### config.mk
export PLATFORM = asap7
export DESIGN_NAME = mem_bus_arbiter
export DESIGN_NICKNAME = d
export VERILOG_FILES = /design/src/rtl/mem_bus_arbiter.sv
export SDC_FILE = /design/constraint.sdc
export NUM_CORES = 1
export LEC_CHECK = 0
export BUFFER_PORTS_ARGS = -buffer_cell BUFx2_ASAP7_75t_R
export CAP_MARGIN = 20
export CORE_ASPECT_RATIO = 0.8
export CORE_MARGIN = 1
export CORE_UTILIZATION = 28
export CORNER = BC
export DETAILED_ROUTE_END_ITERATION = 8
export PLACE_DENSITY_LB_ADDON = 0.05
export SYNTH_ARGS = -nofsm -noshare
export SYNTH_HDL_FRONTEND = slang
export SYNTH_SLANG_ARGS = --single-unit
### constraint.sdc
# times in ps, capacitances in fF
create_clock -name ph2 -period 440 [get_ports ph2]
set_input_delay 0 -clock ph2 [delete_from_list [all_inputs] [get_ports ph2]]
set_output_delay 0 -clock ph2 [all_outputs]
set_load 1 [all_outputs]
### src/rtl/mem_bus_arbiter.sv
// Two-requester arbiter for the shared 8-bit memory port (CPU = requester 0, DMA = requester 1).
// One access at a time with fixed latency; writes at or above ROM_BASE never reach memory.
module mem_bus_arbiter #(
  parameter int              AW         = 16,
  parameter int              DW         = 8,
  parameter int              MEM_LAT    = 1,
  parameter logic [AW-1:0]   ROM_BASE   = 16'hF000,
  parameter int              STARVE_MAX = 4
) (
  input  logic          ph2,
  input  logic          reset_n,
  input  logic [1:0]    req,
  input  logic [1:0]    we,
  input  logic [AW-1:0] addr0,
  input  logic [AW-1:0] addr1,
  input  logic [DW-1:0] wdata0,
  input  logic [DW-1:0] wdata1,
  output logic [1:0]    gnt,
  output logic [1:0]    done,
  output logic [DW-1:0] rdata,
  output logic          rom_wr_err,
  output logic          busy,
  output logic          mem_en,
  output logic          mem_we,
  output logic [AW-1:0] mem_addr,
  output logic [DW-1:0] mem_wdata,
  input  logic [DW-1:0] mem_rdata
);

  localparam int CW = (MEM_LAT > 1) ? $clog2(MEM_LAT) : 1;
  localparam int SW = $clog2(STARVE_MAX + 1);
  localparam logic [CW-1:0] LAT_INIT   = CW'(MEM_LAT - 1);
  localparam logic [SW-1:0] STARVE_TOP = SW'(STARVE_MAX);

  typedef enum logic [1:0] {
    S_IDLE = 2'd0,
    S_BUSY = 2'd1,
    S_DONE = 2'd2
  } state_t;

  // DMA wins when it is the only requester or when the CPU has starved it long enough.
  function automatic logic pick_dma(input logic [1:0] r, input logic [SW-1:0] s);
    return r[1] & (~r[0] | (s >= STARVE_TOP));
  endfunction

  function automatic logic is_rom_write(input logic w, input logic [AW-1:0] a);
    return w & (a >= ROM_BASE);
  endfunction

  state_t        state_q, state_d;
  logic [CW-1:0] cnt_q, cnt_d;
  logic          win_q, win_d;
  logic          we_q, we_d;
  logic [AW-1:0] addr_q, addr_d;
  logic [DW-1:0] wdata_q, wdata_d;
  logic          blk_q, blk_d;
  logic [SW-1:0] starve_q, starve_d, starve_arb;

  logic [1:0]    gnt_q, gnt_d;
  logic [1:0]    done_q, done_d;
  logic [DW-1:0] rdata_q, rdata_d;
  logic          err_q, err_d;
  logic          busy_q, busy_d;
  logic          mem_en_q, mem_en_d;
  logic          mem_we_q, mem_we_d;
  logic [AW-1:0] mem_addr_q, mem_addr_d;
  logic [DW-1:0] mem_wdata_q, mem_wdata_d;

  logic          sel_dma;
  logic          sel_we;
  logic [AW-1:0] sel_addr;
  logic [DW-1:0] sel_wdata;
  logic          sel_blk;

  // Next-state and next-output logic for the IDLE -> BUSY -> DONE sequence.
  always_comb begin
    state_d     = state_q;
    cnt_d       = cnt_q;
    win_d       = win_q;
    we_d        = we_q;
    addr_d      = addr_q;
    wdata_d     = wdata_q;
    blk_d       = blk_q;
    starve_arb  = starve_q;
    gnt_d       = 2'b00;
    done_d      = 2'b00;
    rdata_d     = {DW{1'b0}};
    err_d       = 1'b0;
    busy_d      = 1'b0;
    mem_en_d    = 1'b0;
    mem_we_d    = 1'b0;
    mem_addr_d  = {AW{1'b0}};
    mem_wdata_d = {DW{1'b0}};
    sel_dma     = pick_dma(req, starve_q);
    sel_we      = sel_dma ? we[1] : we[0];
    sel_addr    = sel_dma ? addr1 : addr0;
    sel_wdata   = sel_dma ? wdata1 : wdata0;
    sel_blk     = is_rom_write(sel_we, sel_addr);

    case (state_q)
      S_IDLE: begin
        if (req != 2'b00) begin
          state_d     = S_BUSY;
          cnt_d       = LAT_INIT;
          win_d       = sel_dma;
          we_d        = sel_we;
          addr_d      = sel_addr;
          wdata_d     = sel_wdata;
          blk_d       = sel_blk;
          gnt_d       = sel_dma ? 2'b10 : 2'b01;
          busy_d      = 1'b1;
          mem_en_d    = ~sel_blk;
          mem_we_d    = sel_we & ~sel_blk;
          mem_addr_d  = sel_addr;
          mem_wdata_d = sel_we ? sel_wdata : {DW{1'b0}};
          if (sel_dma) begin
            starve_arb = {SW{1'b0}};
          end else if (req[1] && (starve_q < STARVE_TOP)) begin
            starve_arb = starve_q + SW'(1);
          end else begin
            starve_arb = starve_q;
          end
        end else begin
          state_d = S_IDLE;
        end
      end
      S_BUSY: begin
        busy_d = 1'b1;
        if (cnt_q == {CW{1'b0}}) begin
          state_d = S_DONE;
          done_d  = win_q ? 2'b10 : 2'b01;
          rdata_d = we_q ? {DW{1'b0}} : mem_rdata;
          err_d   = blk_q;
        end else begin
          cnt_d       = cnt_q - CW'(1);
          mem_en_d    = ~blk_q;
          mem_we_d    = we_q & ~blk_q;
          mem_addr_d  = addr_q;
          mem_wdata_d = we_q ? wdata_q : {DW{1'b0}};
        end
      end
      S_DONE: begin
        state_d = S_IDLE;
      end
      default: begin
        state_d = S_IDLE;
      end
    endcase

    // A DMA requester that is not asking has nothing to be starved of.
    starve_d = req[1] ? starve_arb : {SW{1'b0}};
  end

  // State and registered outputs; reset aborts any access in flight.
  always_ff @(posedge ph2 or negedge reset_n) begin
    if (!reset_n) begin
      state_q     <= S_IDLE;
      cnt_q       <= {CW{1'b0}};
      win_q       <= 1'b0;
      we_q        <= 1'b0;
      addr_q      <= {AW{1'b0}};
      wdata_q     <= {DW{1'b0}};
      blk_q       <= 1'b0;
      starve_q    <= {SW{1'b0}};
      gnt_q       <= 2'b00;
      done_q      <= 2'b00;
      rdata_q     <= {DW{1'b0}};
      err_q       <= 1'b0;
      busy_q      <= 1'b0;
      mem_en_q    <= 1'b0;
      mem_we_q    <= 1'b0;
      mem_addr_q  <= {AW{1'b0}};
      mem_wdata_q <= {DW{1'b0}};
    end else begin
      state_q     <= state_d;
      cnt_q       <= cnt_d;
      win_q       <= win_d;
      we_q        <= we_d;
      addr_q      <= addr_d;
      wdata_q     <= wdata_d;
      blk_q       <= blk_d;
      starve_q    <= starve_d;
      gnt_q       <= gnt_d;
      done_q      <= done_d;
      rdata_q     <= rdata_d;
      err_q       <= err_d;
      busy_q      <= busy_d;
      mem_en_q    <= mem_en_d;
      mem_we_q    <= mem_we_d;
      mem_addr_q  <= mem_addr_d;
      mem_wdata_q <= mem_wdata_d;
    end
  end

  assign gnt        = gnt_q;
  assign done       = done_q;
  assign rdata      = rdata_q;
  assign rom_wr_err = err_q;
  assign busy       = busy_q;
  assign mem_en     = mem_en_q;
  assign mem_we     = mem_we_q;
  assign mem_addr   = mem_addr_q;
  assign mem_wdata  = mem_wdata_q;

endmodule

### asap7_excerpts/config.mk
# Some lines of asap7/config.mk
# The design's config.mk overrides what is set with ?=.
export DONT_USE_CELLS          = *x1p*_ASAP7* *xp*_ASAP7*
export DONT_USE_CELLS          += SDF* ICG*
export IO_PLACER_H             ?= M4
export IO_PLACER_V             ?= M5
export PLACE_DENSITY ?= 0.60
export MIN_ROUTING_LAYER       ?= M2
export MIN_CLK_ROUTING_LAYER   ?= M4
export MAX_ROUTING_LAYER       ?= M7
### asap7_excerpts/tech.lef
# Some lines of asap7/lef/asap7_tech_1x_201209.lef
LAYER M1
  TYPE ROUTING ;
  DIRECTION VERTICAL ;
  PITCH 0.036 ;
  WIDTH 0.018 ;
END M1
LAYER M2
  TYPE ROUTING ;
  DIRECTION HORIZONTAL ;
  WIDTH 0.018 ;
  PITCH 0.045 0.036 ;
END M2
LAYER M3
  TYPE ROUTING ;
  DIRECTION VERTICAL ;
  PITCH 0.036 ;
  WIDTH 0.018 ;
END M3
LAYER M4
  TYPE ROUTING ;
  DIRECTION HORIZONTAL ;
  PITCH 0.048 ;
  WIDTH 0.024 ;
END M4
LAYER M5
  TYPE ROUTING ;
  DIRECTION VERTICAL ;
  PITCH 0.048 ;
  WIDTH 0.024 ;
END M5
LAYER M6
  TYPE ROUTING ;
  DIRECTION HORIZONTAL ;
  PITCH 0.064 ;
  WIDTH 0.032 ;
END M6
LAYER M7
  TYPE ROUTING ;
  DIRECTION VERTICAL ;
  PITCH 0.064 ;
  WIDTH 0.032 ;
  TYPE ROUTING ;
  DIRECTION VERTICAL ;
END M7
# Some lines of asap7/lef/asap7sc7p5t_28_R_1x_220121a.lef
SITE asap7sc7p5t
  CLASS CORE ;
  SIZE 0.054 BY 0.270 ;
END asap7sc7p5t
### asap7_excerpts/setRC.tcl
# Some lines of asap7/setRC.tcl
# Resistance in kohm and capacitance in fF, per um of wire. Final timing uses extracted values instead.
set_layer_rc -layer M2 -resistance 4.62311E-02 -capacitance 1.84542E-01
set_layer_rc -layer M3 -resistance 3.63251E-02 -capacitance 1.53955E-01
set_layer_rc -layer M4 -resistance 2.03083E-02 -capacitance 1.89434E-01
set_layer_rc -layer M5 -resistance 1.93005E-02 -capacitance 1.71593E-01
set_layer_rc -layer M6 -resistance 1.18619E-02 -capacitance 1.76146E-01
set_layer_rc -layer M7 -resistance 1.25311E-02 -capacitance 1.47030E-01
set_wire_rc -signal -resistance 3.23151E-02 -capacitance 1.73323E-01
set_wire_rc -clock -resistance 5.13971E-02 -capacitance 1.44549E-01
### asap7_excerpts/cells.lib
/* Excerpt of the cell library that the flow read, with its values unchanged. It holds, for a
   selection of cell families, the type with the most instances after synthesis of the first run. It
   also covers part of the worst setup path after synthesis of the first run. Some of that path's
   arcs have their delay table, in full. Where several tables fit an arc's edges, the slowest sets
   its delay; tables that set no delay on this path are left out. The other tables are samples, cut
   to their first index points. Units and nominal conditions, the same in each file, are given once.
   Everything else is left out. */
/* asap7/lib/NLDM/asap7sc7p5t_AO_RVT_FF_nldm_211120.lib.gz */
library (asap7sc7p5t_AO_RVT_FF_nldm_211120) {
  delay_model : table_lookup;
  capacitive_load_unit (1,ff);
  leakage_power_unit : "1pW";
  time_unit : "1ps";
  voltage_unit : "1V";
  nom_temperature : 0;
  nom_voltage : 0.77;
  operating_conditions (PVT_0P77V_0C) {
    process : 1;
    temperature : 0;
    voltage : 0.77;
  }
  cell (AO21x1_ASAP7_75t_R) {
    area : 0.08748;
    leakage_power () {
      value : 82.0151;
    }
    pin (Y) {
      direction : output;
      function : "(A1 * A2) + (B)";
    }
    pin (A1) {
      direction : input;
      capacitance : 0.620008;
    }
    pin (A2) {
      direction : input;
      capacitance : 0.634173;
    }
    pin (B) {
      direction : input;
      capacitance : 0.634463;
    }
  }
}
/* asap7/lib/NLDM/asap7sc7p5t_INVBUF_RVT_FF_nldm_220122.lib.gz */
library (asap7sc7p5t_INVBUF_RVT_FF_nldm_211120) {
  lu_table_template (delay_template_7x7_x1) {
    variable_1 : input_net_transition;
    variable_2 : total_output_net_capacitance;
  }
  cell (INVx1_ASAP7_75t_R) {
    area : 0.04374;
    leakage_power () {
      value : 32.6162;
    }
    pin (Y) {
      direction : output;
      function : "!A";
    }
    pin (A) {
      direction : input;
      capacitance : 0.683716;
    }
  }
  cell (INVx2_ASAP7_75t_R) {
    area : 0.05832;
    pin (Y) {
      direction : output;
      function : "!A";
      timing () {
        related_pin : "A";
        timing_sense : negative_unate;
        timing_type : combinational;
        cell_rise (delay_template_7x7_x1) {
          index_1 ("5, 10, 20, 40, 80, 160, 320");
          index_2 ("1.44, 2.88, 5.76, 11.52, 23.04, 46.08, 92.16");
          values ( \
            "4.89116, 6.83512, 10.7036, 18.2808, 33.4802, 63.7118, 124.294", \
            "6.27745, 8.52927, 12.3304, 19.9639, 35.1223, 65.3697, 125.889", \
            "8.25895, 11.2629, 15.8389, 23.4689, 38.5453, 68.7406, 129.233", \
            "10.978, 14.9511, 21.1601, 30.3434, 45.7047, 75.9444, 136.188", \
            "14.7425, 20.1642, 28.4331, 40.8575, 59.4439, 89.9515, 150.031", \
            "20.3441, 27.3995, 38.5863, 55.3843, 80.322, 117.479, 178.268", \
            "28.7247, 38.2065, 52.6754, 75.2637, 109.333, 159.068, 234.122" \
          );
        }
      }
    }
    pin (A) {
      direction : input;
      capacitance : 1.32045;
    }
  }
}
/* asap7/lib/NLDM/asap7sc7p5t_OA_RVT_FF_nldm_211120.lib.gz */
library (asap7sc7p5t_OA_RVT_FF_nldm_211120) {
  lu_table_template (delay_template_7x7_x1) {
    variable_1 : input_net_transition;
    variable_2 : total_output_net_capacitance;
  }
  cell (OAI21x1_ASAP7_75t_R) {
    area : 0.11664;
    pin (Y) {
      direction : output;
      function : "(!A1 * !A2) + (!B)";
      timing () {
        related_pin : "B";
        timing_sense : negative_unate;
        timing_type : combinational;
        when : "(!A1 * A2)";
        cell_fall (delay_template_7x7_x1) {
          index_1 ("5, 10, 20, 40, 80, 160, 320");
          index_2 ("0.72, 1.44, 2.88, 5.76, 11.52, 23.04, 46.08");
          values ( \
            "6.41503, 7.94793, 10.8912, 16.7177, 28.2227, 51.147, 97.0031", \
            "7.78411, 9.36725, 12.2977, 18.1639, 29.6751, 52.5956, 98.4508", \
            "9.66994, 11.7389, 15.2334, 21.1872, 32.652, 55.5896, 101.466", \
            "12.1052, 14.8063, 19.3571, 26.8192, 38.8282, 61.7045, 107.501", \
            "15.1958, 18.5703, 24.6103, 34.2527, 49.8587, 74.4561, 119.809", \
            "19.0765, 23.6156, 31.3625, 44.044, 64.2325, 95.8091, 145.462", \
            "23.9002, 29.6323, 39.6863, 56.1053, 82.5741, 124.173, 187.561" \
          );
        }
      }
    }
    pin (A1) {
      direction : input;
      capacitance : 1.23921;
    }
    pin (A2) {
      direction : input;
      capacitance : 1.07892;
    }
    pin (B) {
      direction : input;
      capacitance : 1.37889;
    }
  }
}
/* asap7/lib/NLDM/asap7sc7p5t_SIMPLE_RVT_FF_nldm_211120.lib.gz */
library (asap7sc7p5t_SIMPLE_RVT_FF_nldm_250407) {
  lu_table_template (delay_template_7x7) {
    variable_1 : input_net_transition;
    variable_2 : total_output_net_capacitance;
  }
  cell (AND2x2_ASAP7_75t_R) {
    area : 0.08748;
    pin (Y) {
      direction : output;
      function : "(A * B)";
      timing () {
        related_pin : "A";
        timing_sense : positive_unate;
        timing_type : combinational;
        cell_rise (delay_template_7x7) {
          index_1 ("5, 10, 20, 40, 80, 160, 320");
          index_2 ("1.44, 2.88, 5.76, 11.52, 23.04, 46.08, 92.16");
          values ( \
            "14.6598, 17.17, 21.5001, 29.4075, 44.7369, 75.1888, 135.979", \
            "15.6383, 18.1461, 22.4705, 30.3905, 45.7243, 76.1816, 136.974", \
            "17.3846, 19.9057, 24.2429, 32.1739, 47.51, 77.9639, 138.773", \
            "19.8962, 22.4671, 26.8813, 34.9042, 50.2666, 80.7151, 141.524", \
            "23.2849, 25.939, 30.4172, 38.4643, 53.8928, 84.4278, 145.21", \
            "27.1954, 30.0272, 34.6335, 42.7842, 58.2199, 88.7112, 149.591", \
            "30.6448, 33.8535, 38.8418, 47.1981, 62.8445, 93.355, 154.276" \
          );
        }
      }
    }
    pin (A) {
      direction : input;
      capacitance : 0.565527;
    }
    pin (B) {
      direction : input;
      capacitance : 0.577011;
    }
  }
  cell (AND3x1_ASAP7_75t_R) {
    area : 0.08748;
    cell_leakage_power : 64.4823;
    leakage_power () {
      value : 64.4823;
    }
    pin (Y) {
      direction : output;
      function : "(A * B * C)";
    }
    pin (A) {
      direction : input;
      capacitance : 0.653322;
    }
    pin (B) {
      direction : input;
      capacitance : 0.612447;
    }
    pin (C) {
      direction : input;
      capacitance : 0.645417;
    }
  }
}
/* asap7/lib/NLDM/asap7sc7p5t_SEQ_RVT_FF_nldm_220123.lib */
library (asap7sc7p5t_SEQ_RVT_FF_nldm_220123) {
  power_lut_template (passive_power_template_7x1) {
    variable_1 : input_transition_time;
  }
  cell (DFFASRHQNx1_ASAP7_75t_R) {
    area : 0.37908;
    leakage_power () {
      value : 190.671;
    }
    pin (QN) {
      direction : output;
      function : "IQN";
    }
    pin (CLK) {
      direction : input;
      capacitance : 0.503152;
      internal_power () {
        when : "(!D * !RESETN * !SETN * !QN)";
        rise_power (passive_power_template_7x1) {
          index_1 ("5, 10, 20");
          values ( \
            "0.3345, 0.32966, 0.324972" \
          );
        }
      }
    }
    pin (D) {
      direction : input;
      capacitance : 0.623429;
    }
    pin (RESETN) {
      direction : input;
      capacitance : 0.802909;
    }
    pin (SETN) {
      direction : input;
      capacitance : 1.16446;
    }
    ff (IQN,IQNN) {
      clear : "!SETN";
      clocked_on : "CLK";
      next_state : "!D";
      preset : "!RESETN";
    }
  }
}
# Word-level counts from Yosys, hierarchy flattened
# Index checks and enable logic that the tools add are counted.
# word_totals
ff_bits	73
inputBits	62
out_inout_bits	40
elab_cells	84
# classes
addsub	2
magnitude_cmp	3
eq_ne	6
muxes	41
bitwise_logic	8
n_reduce_logical	7
# ops
op	count
8-bit two-way mux	8
16-bit two-way mux	3
16-bit case mux with 2 select lines	1
16-bit >= comparator (second input constant)	1
8-bit case mux with 2 select lines	1
3-bit two-way mux	5
2-bit two-way mux	7
1-bit two-way mux	11
1-bit case mux with 2 select lines	4
1-bit AND	4
2-bit by 1-bit != test with 1-bit output (second input constant)	2
2-bit != test (second input constant)	2
2-bit case mux with 2 select lines	1
2-bit AND reduction	2
2-bit nonzero test	2
3-bit by 1-bit adder with 3-bit output (second input constant)	1
3-bit >= comparator (second input constant)	1
3-bit less-than comparator (second input constant)	1
3-bit by 1-bit != test with 1-bit output (second input constant)	1
1-bit inverter	3
3-bit AND reduction	1
2-bit by 1-bit equality test with 1-bit output (second input constant)	1
2-bit zero test	1
1-bit logical AND	1
other kinds (2)	2

# Logic depth before layout (Yosys ltp)
# Gate-level depths: netlist of the first run.
# logic_depth
ltp_word	10
ltp_mapped	6
ltp_nobuf	5

# Least setup slack after synthesis of the first run
# OpenSTA, ideal clock, no wires.
# synth_timing
path_kind	register to register
start	register state_q[1]
end	register mem_wdata_q[0] (netlist: mem_wdata[0])
setup_time_ps	14.6
arrival_time_ps	140.1
required_ps	425.4
path_slack_ps	285.2
path_stages_with_launch	6
path_buffers	0
synth_period_minus_slack_ps	154.8
path_cell_list	DFFASRHQNx1 -> AND2x4 -> OAI21x1 -> INVx2 -> OA21x2 -> AND2x2
# synth_via
elab_chain_cells	2
word_cells_on_any_way	3
cone_classes	eq/ne (1); mux (1); reduce/logical (1)
# synth_lines
element	line	text
start, declared	50	state_t state_q, state_d;
start signal, assigned	175	state_q <= state_d;
2-bit by 1-bit equality test with 1-bit output or 2-bit zero test (tied branches)	100	case (state_q)
8-bit case mux with 2 select lines *	100	
via mem_wdata_d[0]	67	logic [DW-1:0] mem_wdata_q, mem_wdata_d;
end signal, assigned	173	mem_wdata_q <= {DW{1'b0}};
end signal, assigned	191	mem_wdata_q <= mem_wdata_d;
end, declared	67	
# The timed path passes the listed nets; every way through them passes the cells marked *.
# A chain may end at the register's enable or synchronous reset.

# Final worst setup path of the first run
# layout_timing
start	register state_q[1]
end	register mem_wdata_q[6] (netlist: mem_wdata[6])
# The elaborated chain is that of the path after synthesis.

# Use of the excerpt's cells after synthesis of the first run
# synth_cells_by_type
cell_type	count	total_area_um2
DFFASRHQNx1	48	18.196
INVx1	47	2.056
AND3x1	28	2.449
AND2x2	17	1.487
AO21x1	15	1.312
OAI21x1	2	0.233
INVx2	1	0.058
other types (16)	45	4.811
all cells	203	30.603

# Cell delays on the worst setup path before layout of the first run
# OpenSTA, ideal clock, no wires.
# synth_launch
path_kind	register to register
launch_clk_at_ps	0.0
# synth_arcs
cell_type	arc	edge_in_out	input_slew_ps	load_cap_fF	arc_delay_ps
DFFASRHQNx1	CLK->QN	rise->rise	0.0	3.60	47.2
AND2x4	B->Y	rise->rise	31.5	7.17	23.6
OAI21x1	B->Y	rise->fall	15.1	4.42	17.0
INVx2	A->Y	fall->rise	25.0	3.60	13.4
OA21x2	B->Y	rise->rise	16.6	4.52	23.4
AND2x2	A->Y	rise->rise	17.7	0.62	15.6
# synth_path_end
arrival_time_ps	140.1
required_ps	425.4
path_slack_ps	285.2

==> flow_summary_export.csv, run 1 <==
group,metric,value,unit
run_status,status,"finished clean",
drt,drtPass1Iterations,2,
drt,drc,0,
placement,globalplace.congestion,0.527,
global_route,grt_pass1_vias,2850,
finish,fillCellCount,646,
floorplan,row_count,34,
worst_setup_path,reg2reg_slack,231,ps
synth,yosysWarnings,1,
job,maxCapViolCount,0,
clocking,cts_max_level,2,
drt,drt-initial-drc-count,24,
power_and_ir_drop,p_per_area,10000,nW/µm²
synth,yosysSeqAreaShare,0.595,
floorplan,io_pins,102,
finish,seq_area,18.2,µm²
placement,place_hpwl,524,µm
sta,max_clock_freq,4.78,GHz
power_and_ir_drop,ir_drop,0.00243,V
global_route,gr-total-overflow,0,
floorplan,die_h,11.4,µm
synth,yosysUniqueCellTypes,23,
synth,synth_area_per_cell,0.151,µm²
finish,final_util,0.494,
drt,wl_per_cell,1.41,µm
synth,synth_area_leader_cell,"DFFASRHQNx1",
worst_setup_path,reg2reg_from,"state_q[1]$_DFF_PN0_",
global_route,grt_pass1_wl,1200,µm
clocking,numCtsBuffers,5,
worst_setup_path,critPathMaxFanout,23,
synth,netlist_instances,203,
synth,synth-seq-cells,48,
clocking,cts_root_buf,"BUFx4",
placement,place.port_buffers,101,
worst_setup_path,crit_path_start_kind,"flop",
sta,slew_headroom,0.477,
worst_setup_path,max_stage_delay,54,ps
drt,vias_per_cell,5.04,
finish,multi_input_area,9.46,µm²
finish,n_antenna_cell,0,
drt,m2_length,298,µm
drt,vias,2840,
finish,finalNonFillerCells,563,
global_route,grt_max_degree,49,
clocking,cts_setup_buffers,0,
floorplan,die_area,155,µm²
power_and_ir_drop,clock_power_share,0.183,
finish,drive_above_1_share,0.576,
worst_setup_path,crit_family,"flip-flops",
worst_setup_path,path_class,"reg -> reg",
worst_setup_path,endpoint_kind,"flop",
worst_setup_path,required,471,ps
sta,hold_violations,0,
power_and_ir_drop,p_sw,0.179,mW
sta,finalCritPeriodShare,0.476,
sta,drv_slew,0,
power_and_ir_drop,p_comb_frac,0.434,
worst_setup_path,crit_start,"state_q[1]$_DFF_PN0_",
drt,wl,793,µm
sta,setup_slack,231,ps
worst_setup_path,cp-endpoint,"mem_wdata[6]$_DFF_PN0_",
synth,synth.top_cell.area_share,0.595,
finish,fin_nets,556,
power_and_ir_drop,p_int,0.347,mW
clocking,clock_latency,43,ps
worst_setup_path,rr_worst_depth,6,
finish,syn_to_final_growth,72.0,%
drt,wl_m3,373,µm
clocking,post_cts_resized,0,
floorplan,initial_utilization,0.287,
worst_setup_path,r2r_end,"mem_wdata[6]$_DFF_PN0_",
sta,layout_min_cycle_time,209,ps
synth,synthTopCellsByArea,"DFFASRHQNx1 59%, AND3x1 8.0%, INVx1 6.7%",
power_and_ir_drop,power,0.526,mW
power_and_ir_drop,p_seq_frac,0.383,
sta,setup_tns,0,ps
placement,post-place-ws,246,ps
power_and_ir_drop,switching_share,0.340,
sta,setup_viol,0,
finish,layout_common_cells,"246 x BUFx2, 48 x DFFASRHQNx1, 48 x TIEHIx1",
floorplan,die_w,13.7,µm
clocking,holdBufCountCts,101,
clocking,cts_buffer_depth,2,
synth,netlist_area,30.6,µm²
sta,rsz0062_at_grt,"no",
clocking,clk_pin_slew,20,ps
worst_setup_path,slowest_stage,"DFFASRHQNx1",
power_and_ir_drop,power.leakage,24.9,nW
finish,final_common_cell,"BUFx2",
worst_hold_path,worstHoldPathType,"in -> reg",
sta,tightest_slew,167,ps
global_route,track_usage,0.0598,
worst_setup_path,worstPathArrival,240,ps
worst_setup_path,path_cells,"AND2x4 > OAI21x1 > INVx2 > OA21x2 > AND2x2 > BUFx2",
drt,topRoutingLayerUsed,"M5",
placement,dp.cells,410,
clocking,clkSinkCount,48,
drt,drtAntennaViolNets,0,
drt,wl_m4,57,µm
clocking,cts_tree,"built",
floorplan,fp.coreArea,107,µm²
worst_setup_path,cp_num_buf_inv,2,
worst_setup_path,cp.depth,6,
sta,fin_skew,2.06,ps
==> metrics by stage <==
| step | cell area (µm²) | hold slack [ps] |
|---|---|---|
| floorplan | 32.7 | -16.9 |
| global placement | 41.2 | 10.8 |
| detailed placement | 41.2 | 10.8 |
| CTS | 49.4 | -20.7 |
| global route | 52.6 | 0.627 |
| finish | 52.6 | 1.30 |
==> logic make-up (layout without fill, tap and decap cells) <==
| family | Yosys count | in the layout | synth area share |
|---|---|---|---|
| simple gates | 58 | 58 | 0.174 |
| flops | 48 | 48 | 0.595 |
| other cells | 1 | 48 | 0.00143 |
| buf+inv | 57 | 302 | 0.0948 |
| compound gates | 39 | 39 | 0.135 |
==> routing by layer <==
layer / global-route usage / vias up
M6: 0 / 0
M1: - / 1187
M7: 0 / -
M3: 0.120 / 144
M2: 0.116 / 1440
M5: 0.0322 / 0
M4: 0.0262 / 69
==> area by class of cell <==
cell class	count	share of cell area
Tap cell	68	0.0377
Clock inverter	2	0.00332
Sequential cell	48	0.346
Timing Repair Buffer	246	0.341
Clock buffer	6	0.0130
Multi-Input combinational cell	97	0.180
Inverter	48	0.0402
Tie cell	48	0.0399
==> synth_stat cells <==
master	number
BUFx2	4
BUFx6f	1
NOR2x1	3
AND2x2	17
AND5x1	1
AND4x1	3
DFFASRHQNx1	48
AND3x2	1
AO32x1	12
AO21x1	15
OR2x2	1
OR3x1	1
OA21x2	7
AO31x2	1
AND2x4	1
NAND2x2	2
AOI21x1	2
INVx1	47
OAI21x1	2
AND3x1	28
TIEHIx1	1
INVx2	1
BUFx3	4
==> sequential cells by signal (all words and copies together) (netlist names), 2 cells and up <==
signal / cells
done: 2
gnt: 2
mem_addr: 16
mem_wdata: 8
rdata: 8
starve_q: 3
state_q: 2
==> worst min-delay path by stage <==
stage	startpoint	endpoint	slack [ps]	depth (start not counted)
global route	req[1]	starve_q[1]$_DFFE_PN0P_	0.6	3
detailed placement	mem_rdata[2]	rdata[2]$_DFF_PN0_	11	2
CTS	addr0[6]	mem_addr[6]$_DFF_PN0_	-21	3
floorplan	reset_n	blk_q$_DFFE_PN0P_	-17	0
global placement	mem_rdata[2]	rdata[2]$_DFF_PN0_	11	2
finish	req[1]	starve_q[1]$_DFFE_PN0P_	1	3
==> tightest hold or removal path: stages <==
cell and delay [ps]:
BUFx2 10, BUFx2 26, OA21x2 20
==> power by group through the flow <==
| stage | combinational [mW] | clock [mW] | sequential [mW] |
|---|---|---|---|
| after global placement | 0.180 | 0 | 0.206 |
| after floorplan | 0.129 | 0 | 0.200 |
| after detailed placement | 0.181 | 0 | 0.206 |
| after global routing | 0.240 | 0.102 | 0.204 |
| final | 0.228 | 0.0962 | 0.202 |
| after CTS | 0.219 | 0.0985 | 0.202 |
(Power assumes the default switching activity.)
==> inputs of run 2 (changes only) <==
clock period = 183 ps   (was 440 ps; I/O delays follow)
==> run 2 against run 1 <==
Compared with the run above: total power is 140% higher; worst setup slack worse by 220 ps; critical endpoint is now mem_wdata[5]$_DFF_PN0_; the run now ends with hold timing unresolved; register-to-register slack worse by 220 ps; largest cell class is now buffers; cell area is 1.2% higher; critical path depth is 1 lower; global-route usage hardly changed; clock-buffer cell count stayed put.
==> flow_summary_export.csv, run 2 (synthesis gave the netlist of run 1 again) <==
group,metric,value,unit
run_status,status,"complete, but fails checks",
run_status,violations,"hold timing",
clocking,cts_buffer_depth,2,
clocking,clock_latency,43,ps
finish,final_common_cell,"BUFx2",
drt,vias_per_cell,5.14,
sta,fin_skew,2.08,ps
sta,drv_slew,0,
clocking,cts_tree,"built",
sta,whs,-1.43,ps
worst_setup_path,worstPathArrival,207,ps
floorplan,io_pins,102,
finish,layout_common_cells,"244 x BUFx2, 48 x DFFASRHQNx1, 48 x TIEHIx1",
clocking,numCtsBuffers,5,
drt,drt-initial-drc-count,54,
job,maxCapViolCount,0,
global_route,grt_pass1_vias,2791,
sta,hold_violations,2,
sta,setup_slack,6.73,ps
sta,rsz0062_at_grt,"no",
finish,largest_reg_flops,16,
drt,wl,768,µm
floorplan,initial_utilization,0.287,
worst_setup_path,crit_path_start_kind,"flop",
clocking,cts_max_level,2,
drt,drtPass1Iterations,2,
worst_setup_path,required,214,ps
floorplan,fp.coreArea,107,µm²
placement,globalplace.congestion,0.526,
finish,syn_to_final_growth,74.0,%
finish,n_antenna_cell,0,
worst_setup_path,slowest_stage,"DFFASRHQNx1",
worst_setup_path,path_cells,"NAND2x2 > AND3x1 > OA21x2 > AND2x2 > BUFx2",
floorplan,die_h,11.4,µm
drt,drtAntennaViolNets,0,
worst_setup_path,critPathMaxFanout,10,
power_and_ir_drop,power.leakage,25.5,nW
clocking,clk_pin_slew,21,ps
finish,fin_nets,562,
sta,max_clock_freq,5.67,GHz
worst_setup_path,crit_family,"simple AND/OR/NAND/NOR gates",
drt,drc,0,
sta,setup_tns,0,ps
sta,tightest_slew,121,ps
sta,layout_min_cycle_time,176,ps
power_and_ir_drop,p_per_area,24200,nW/µm²
floorplan,die_area,155,µm²
floorplan,die_w,13.7,µm
finish,drive_above_1_share,0.581,
placement,place_hpwl,527,µm
finish,final_util,0.500,
worst_setup_path,max_stage_delay,54,ps
drt,wl_per_cell,1.35,µm
sta,setup_viol,0,
worst_setup_path,path_class,"reg -> reg",
drt,vias,2924,
sta,finalCritPeriodShare,0.963,
clocking,cts_root_buf,"BUFx4",
global_route,track_usage,0.0595,
global_route,gr-total-overflow,0,
placement,place.port_buffers,101,
worst_hold_path,worstHoldPathType,"in -> async",
global_route,grt_pass1_wl,1190,µm
floorplan,row_count,34,
worst_setup_path,cp_num_buf_inv,1,
sta,slew_headroom,0.622,
finish,fillCellCount,626,
power_and_ir_drop,ir_drop,0.00592,V
worst_setup_path,endpoint_kind,"flop",
clocking,clkSinkCount,48,
placement,post-place-ws,16.2,ps
global_route,grt_max_degree,49,
-- run 2: changes by cell type in the layout (fill, tap and decap cells not counted), sizes merged --
cell,delta
BUF,+6
-- run 2: metrics by stage --
stage          cells  total power, mW  cell area [µm²]
6_report         569             1.29             53.3
2_1_floorplan    250            0.791             32.7
5_1_grt          569             1.34             53.3
3_5_place_dp     417            0.957             41.9
4_1_cts          527             1.25             50.2
3_3_place_gp     417            0.955             41.9
-- run 2: layout make-up --
| cell class | instances | area (µm²) | area share |
|---|---|---|---|
| clock buffer | 6 | 0.685 | 0.0129 |
| clock inverter | 2 | 0.175 | 0.00328 |
| inverter | 48 | 2.11 | 0.0397 |
| multi-input combinational | 97 | 9.46 | 0.178 |
| sequential | 48 | 18.2 | 0.342 |
| tap | 68 | 1.98 | 0.0372 |
| tie | 48 | 2.10 | 0.0394 |
| timing repair buffer | 252 | 18.5 | 0.348 |
-- run 2: worst paths after layout --
check | startpoint | to | slack, ps | cells past startpoint
max | starve_q[2]$_DFFE_PN0P_ | mem_wdata[5]$_DFF_PN0_ | 7 | 5
min | reset_n | mem_addr[11]$_DFF_PN0_ | -1 | 4
max reg2reg | starve_q[2]$_DFFE_PN0P_ | mem_wdata[5]$_DFF_PN0_ | 7 | 5
min reg2reg | win_q$_DFFE_PN0P_ | done[0]$_DFF_PN0_ | 41 | 1
max in group asynchronous | reset_n | done[1]$_DFF_PN0_ | 150 | 4
min in group ph2 | wdata1[7] | mem_wdata[7]$_DFF_PN0_ | 0.2 | 5
-- run 2: report_power, final --
part / internal [mW] / total [mW] / leakage, nW / switching [mW]
combinational: 0.320 / 0.574 / 19.7 / 0.254
sequential: 0.436 / 0.481 / 5.08 / 0.0451
clock: 0.0980 / 0.231 / 0.663 / 0.133
total: 0.854 / 1.29 / 25.5 / 0.432
-- run 2: what timing repair did --
item,4_1_cts,5_1_grt
endpoints found under the hold margin,88,19
hold buffers,102,41
resized for setup,0,0
setup endpoints to repair,0,5
setup buffers,0,1
-- run 2: routing by layer --
| layer | vias to the layer above | wire length (µm) | GRT usage |
|---|---|---|---|
| M1 | 1199 | - | - |
| M2 | 1514 | 292 | 0.121 |
| M3 | 143 | 365 | 0.118 |
| M4 | 68 | 51 | 0.0229 |
| M5 | 0 | 58 | 0.0308 |
| M6 | 0 | 0 | 0 |
| M7 | - | 0 | 0 |
-- run 2: worst reg2reg max path, stage by stage, from the launching register on --
cell and delay, ps:
DFFASRHQNx1 54, NAND2x2 26, AND3x1 28, OA21x2 27, AND2x2 18, BUFx2 12
==> inputs of run 3 (changes only) <==
RECOVER_POWER = 25   (was unset)
SLEW_MARGIN = 20   (was unset)
==> run 3 against run 2 <==
Compared with the run above: the run now ends clean; clock power barely moved; global-route usage did not move; flip-flop and latch count unchanged; critical endpoint unchanged.
==> flow_summary_export.csv, run 3 (synthesis gave the netlist of run 1 again) <==
group,metric,value,unit
finish,drive_above_1_share,0.581,
floorplan,io_pins,102,
clocking,cts_root_buf,"BUFx4",
floorplan,row_count,34,
clocking,cts_max_level,2,
drt,drtAntennaViolNets,0,
clocking,clock_latency,43,ps
global_route,grt_max_degree,49,
floorplan,die_w,13.7,µm
sta,layout_min_cycle_time,176,ps
sta,fin_skew,2.08,ps
floorplan,die_area,155,µm²
placement,post-place-ws,16.2,ps
global_route,grt_pass1_vias,2791,
sta,hold_violations,0,
worst_hold_path,hold_start,"wdata1[7]",
drt,drt-initial-drc-count,54,
clocking,clkSinkCount,48,
worst_hold_path,worstHoldPathType,"in -> reg",
finish,syn_to_final_growth,74.0,%
sta,rsz0062_at_grt,"no",
clocking,numCtsBuffers,5,
worst_setup_path,reg2reg_from,"starve_q[2]$_DFFE_PN0P_",
finish,fin_nets,562,
drt,vias_per_cell,5.14,
clocking,cts_tree,"built",
clocking,post_cts_resized,0,
floorplan,die_h,11.4,µm
power_and_ir_drop,ir_drop,0.00592,V
sta,drv_slew,0,
job,maxCapViolCount,0,
drt,drtPass1Iterations,2,
worst_setup_path,path_class,"reg -> reg",
finish,largest_reg_flops,16,
drt,drc,0,
worst_setup_path,critPathMaxFanout,10,
worst_setup_path,endpoint_kind,"flop",
clocking,clk_pin_slew,21,ps
clocking,cts_buffer_depth,2,
sta,tightest_slew,164,ps
global_route,track_usage,0.0595,
worst_setup_path,required,214,ps
floorplan,fp.coreArea,107,µm²
finish,n_antenna_cell,0,
power_and_ir_drop,power.leakage,25.5,nW
drt,vias,2924,
worst_setup_path,worstPathArrival,207,ps
sta,setup_tns,0,ps
drt,wl_per_cell,1.35,µm
sta,setup_slack,6.73,ps
finish,final_common_cell,"BUFx2",
sta,finalCritPeriodShare,0.963,
sta,setup_viol,0,
worst_setup_path,crit_path_start_kind,"flop",
placement,globalplace.congestion,0.526,
placement,place.port_buffers,101,
sta,max_clock_freq,5.67,GHz
drt,wl,768,µm
global_route,gr-total-overflow,0,
run_status,status,"finished clean",
sta,slew_headroom,0.486,
power_and_ir_drop,p_per_area,24200,nW/µm²
placement,place_hpwl,527,µm
finish,layout_common_cells,"245 x BUFx2, 48 x DFFASRHQNx1, 48 x TIEHIx1",
floorplan,initial_utilization,0.287,
global_route,grt_pass1_wl,1190,µm
worst_setup_path,crit_start,"starve_q[2]$_DFFE_PN0P_",
==> run 3: per-stage QoR <==
step | hold slack, ps | utilization | cells | power [mW] | area (µm²)
after global routing | 0.151 | 0.500 | 569 | 1.34 | 53.2
final | 0.194 | 0.500 | 569 | 1.29 | 53.2
after detailed placement | 10.8 | 0.393 | 417 | 0.957 | 41.9
after global placement | 10.8 | 0.393 | 417 | 0.955 | 41.9
after CTS | -32.4 | 0.471 | 527 | 1.25 | 50.2
after floorplan | -16.9 | - | 250 | 0.791 | 32.7
==> run 3: where the power goes <==
part	internal [mW]	leakage, nW	switching [mW]	total (mW)
combinational	0.320	19.7	0.254	0.574
sequential	0.436	5.08	0.0451	0.482
clock	0.0980	0.663	0.133	0.231
total	0.854	25.5	0.432	1.29
==> run 3: per-layer routing <==
metal	track usage	routed length [µm]	vias up
M1	-	-	1199
M2	0.121	292	1514
M3	0.118	365	143
M4	0.0229	51	68
M5	0.0308	58	0
M6	0	0	0
M7	0	0	-
==> run 3: path summary, 6_finish.rpt <==
check                                    endpoint  slack [ps]  depth (start not counted)
max                        mem_wdata[5]$_DFF_PN0_           7                          5
min                        mem_wdata[7]$_DFF_PN0_         0.2                          5
max reg2reg                mem_wdata[5]$_DFF_PN0_           7                          5
min reg2reg                     done[0]$_DFF_PN0_          41                          1
max in group asynchronous       done[1]$_DFF_PN0_         131                          4
min in group asynchronous  mem_addr[11]$_DFF_PN0_          14                          4
==> run 3: layout make-up <==
type | instances | area [µm²]
clock buffer | 6 | 0.685
clock inverter | 2 | 0.175
fill | 625 | 53.3
inverter | 48 | 2.11
multi-input combinational | 97 | 9.46
sequential | 48 | 18.2
tap | 68 | 1.98
tie | 48 | 2.10
timing repair buffer | 252 | 18.5
==> run 3: critical path, cell delays in order, from the launching register on <==
cell,delay [ps]
DFFASRHQNx1,54
NAND2x2,25
AND3x1,27
OA21x2,27
AND2x2,17
BUFx2,12
==> run 3: what timing repair did <==
action,4_1_cts,5_1_grt
hold endpoints to repair,88,19
setup buffers,0,1
hold buffers,102,41
endpoints found under the setup margin,0,5
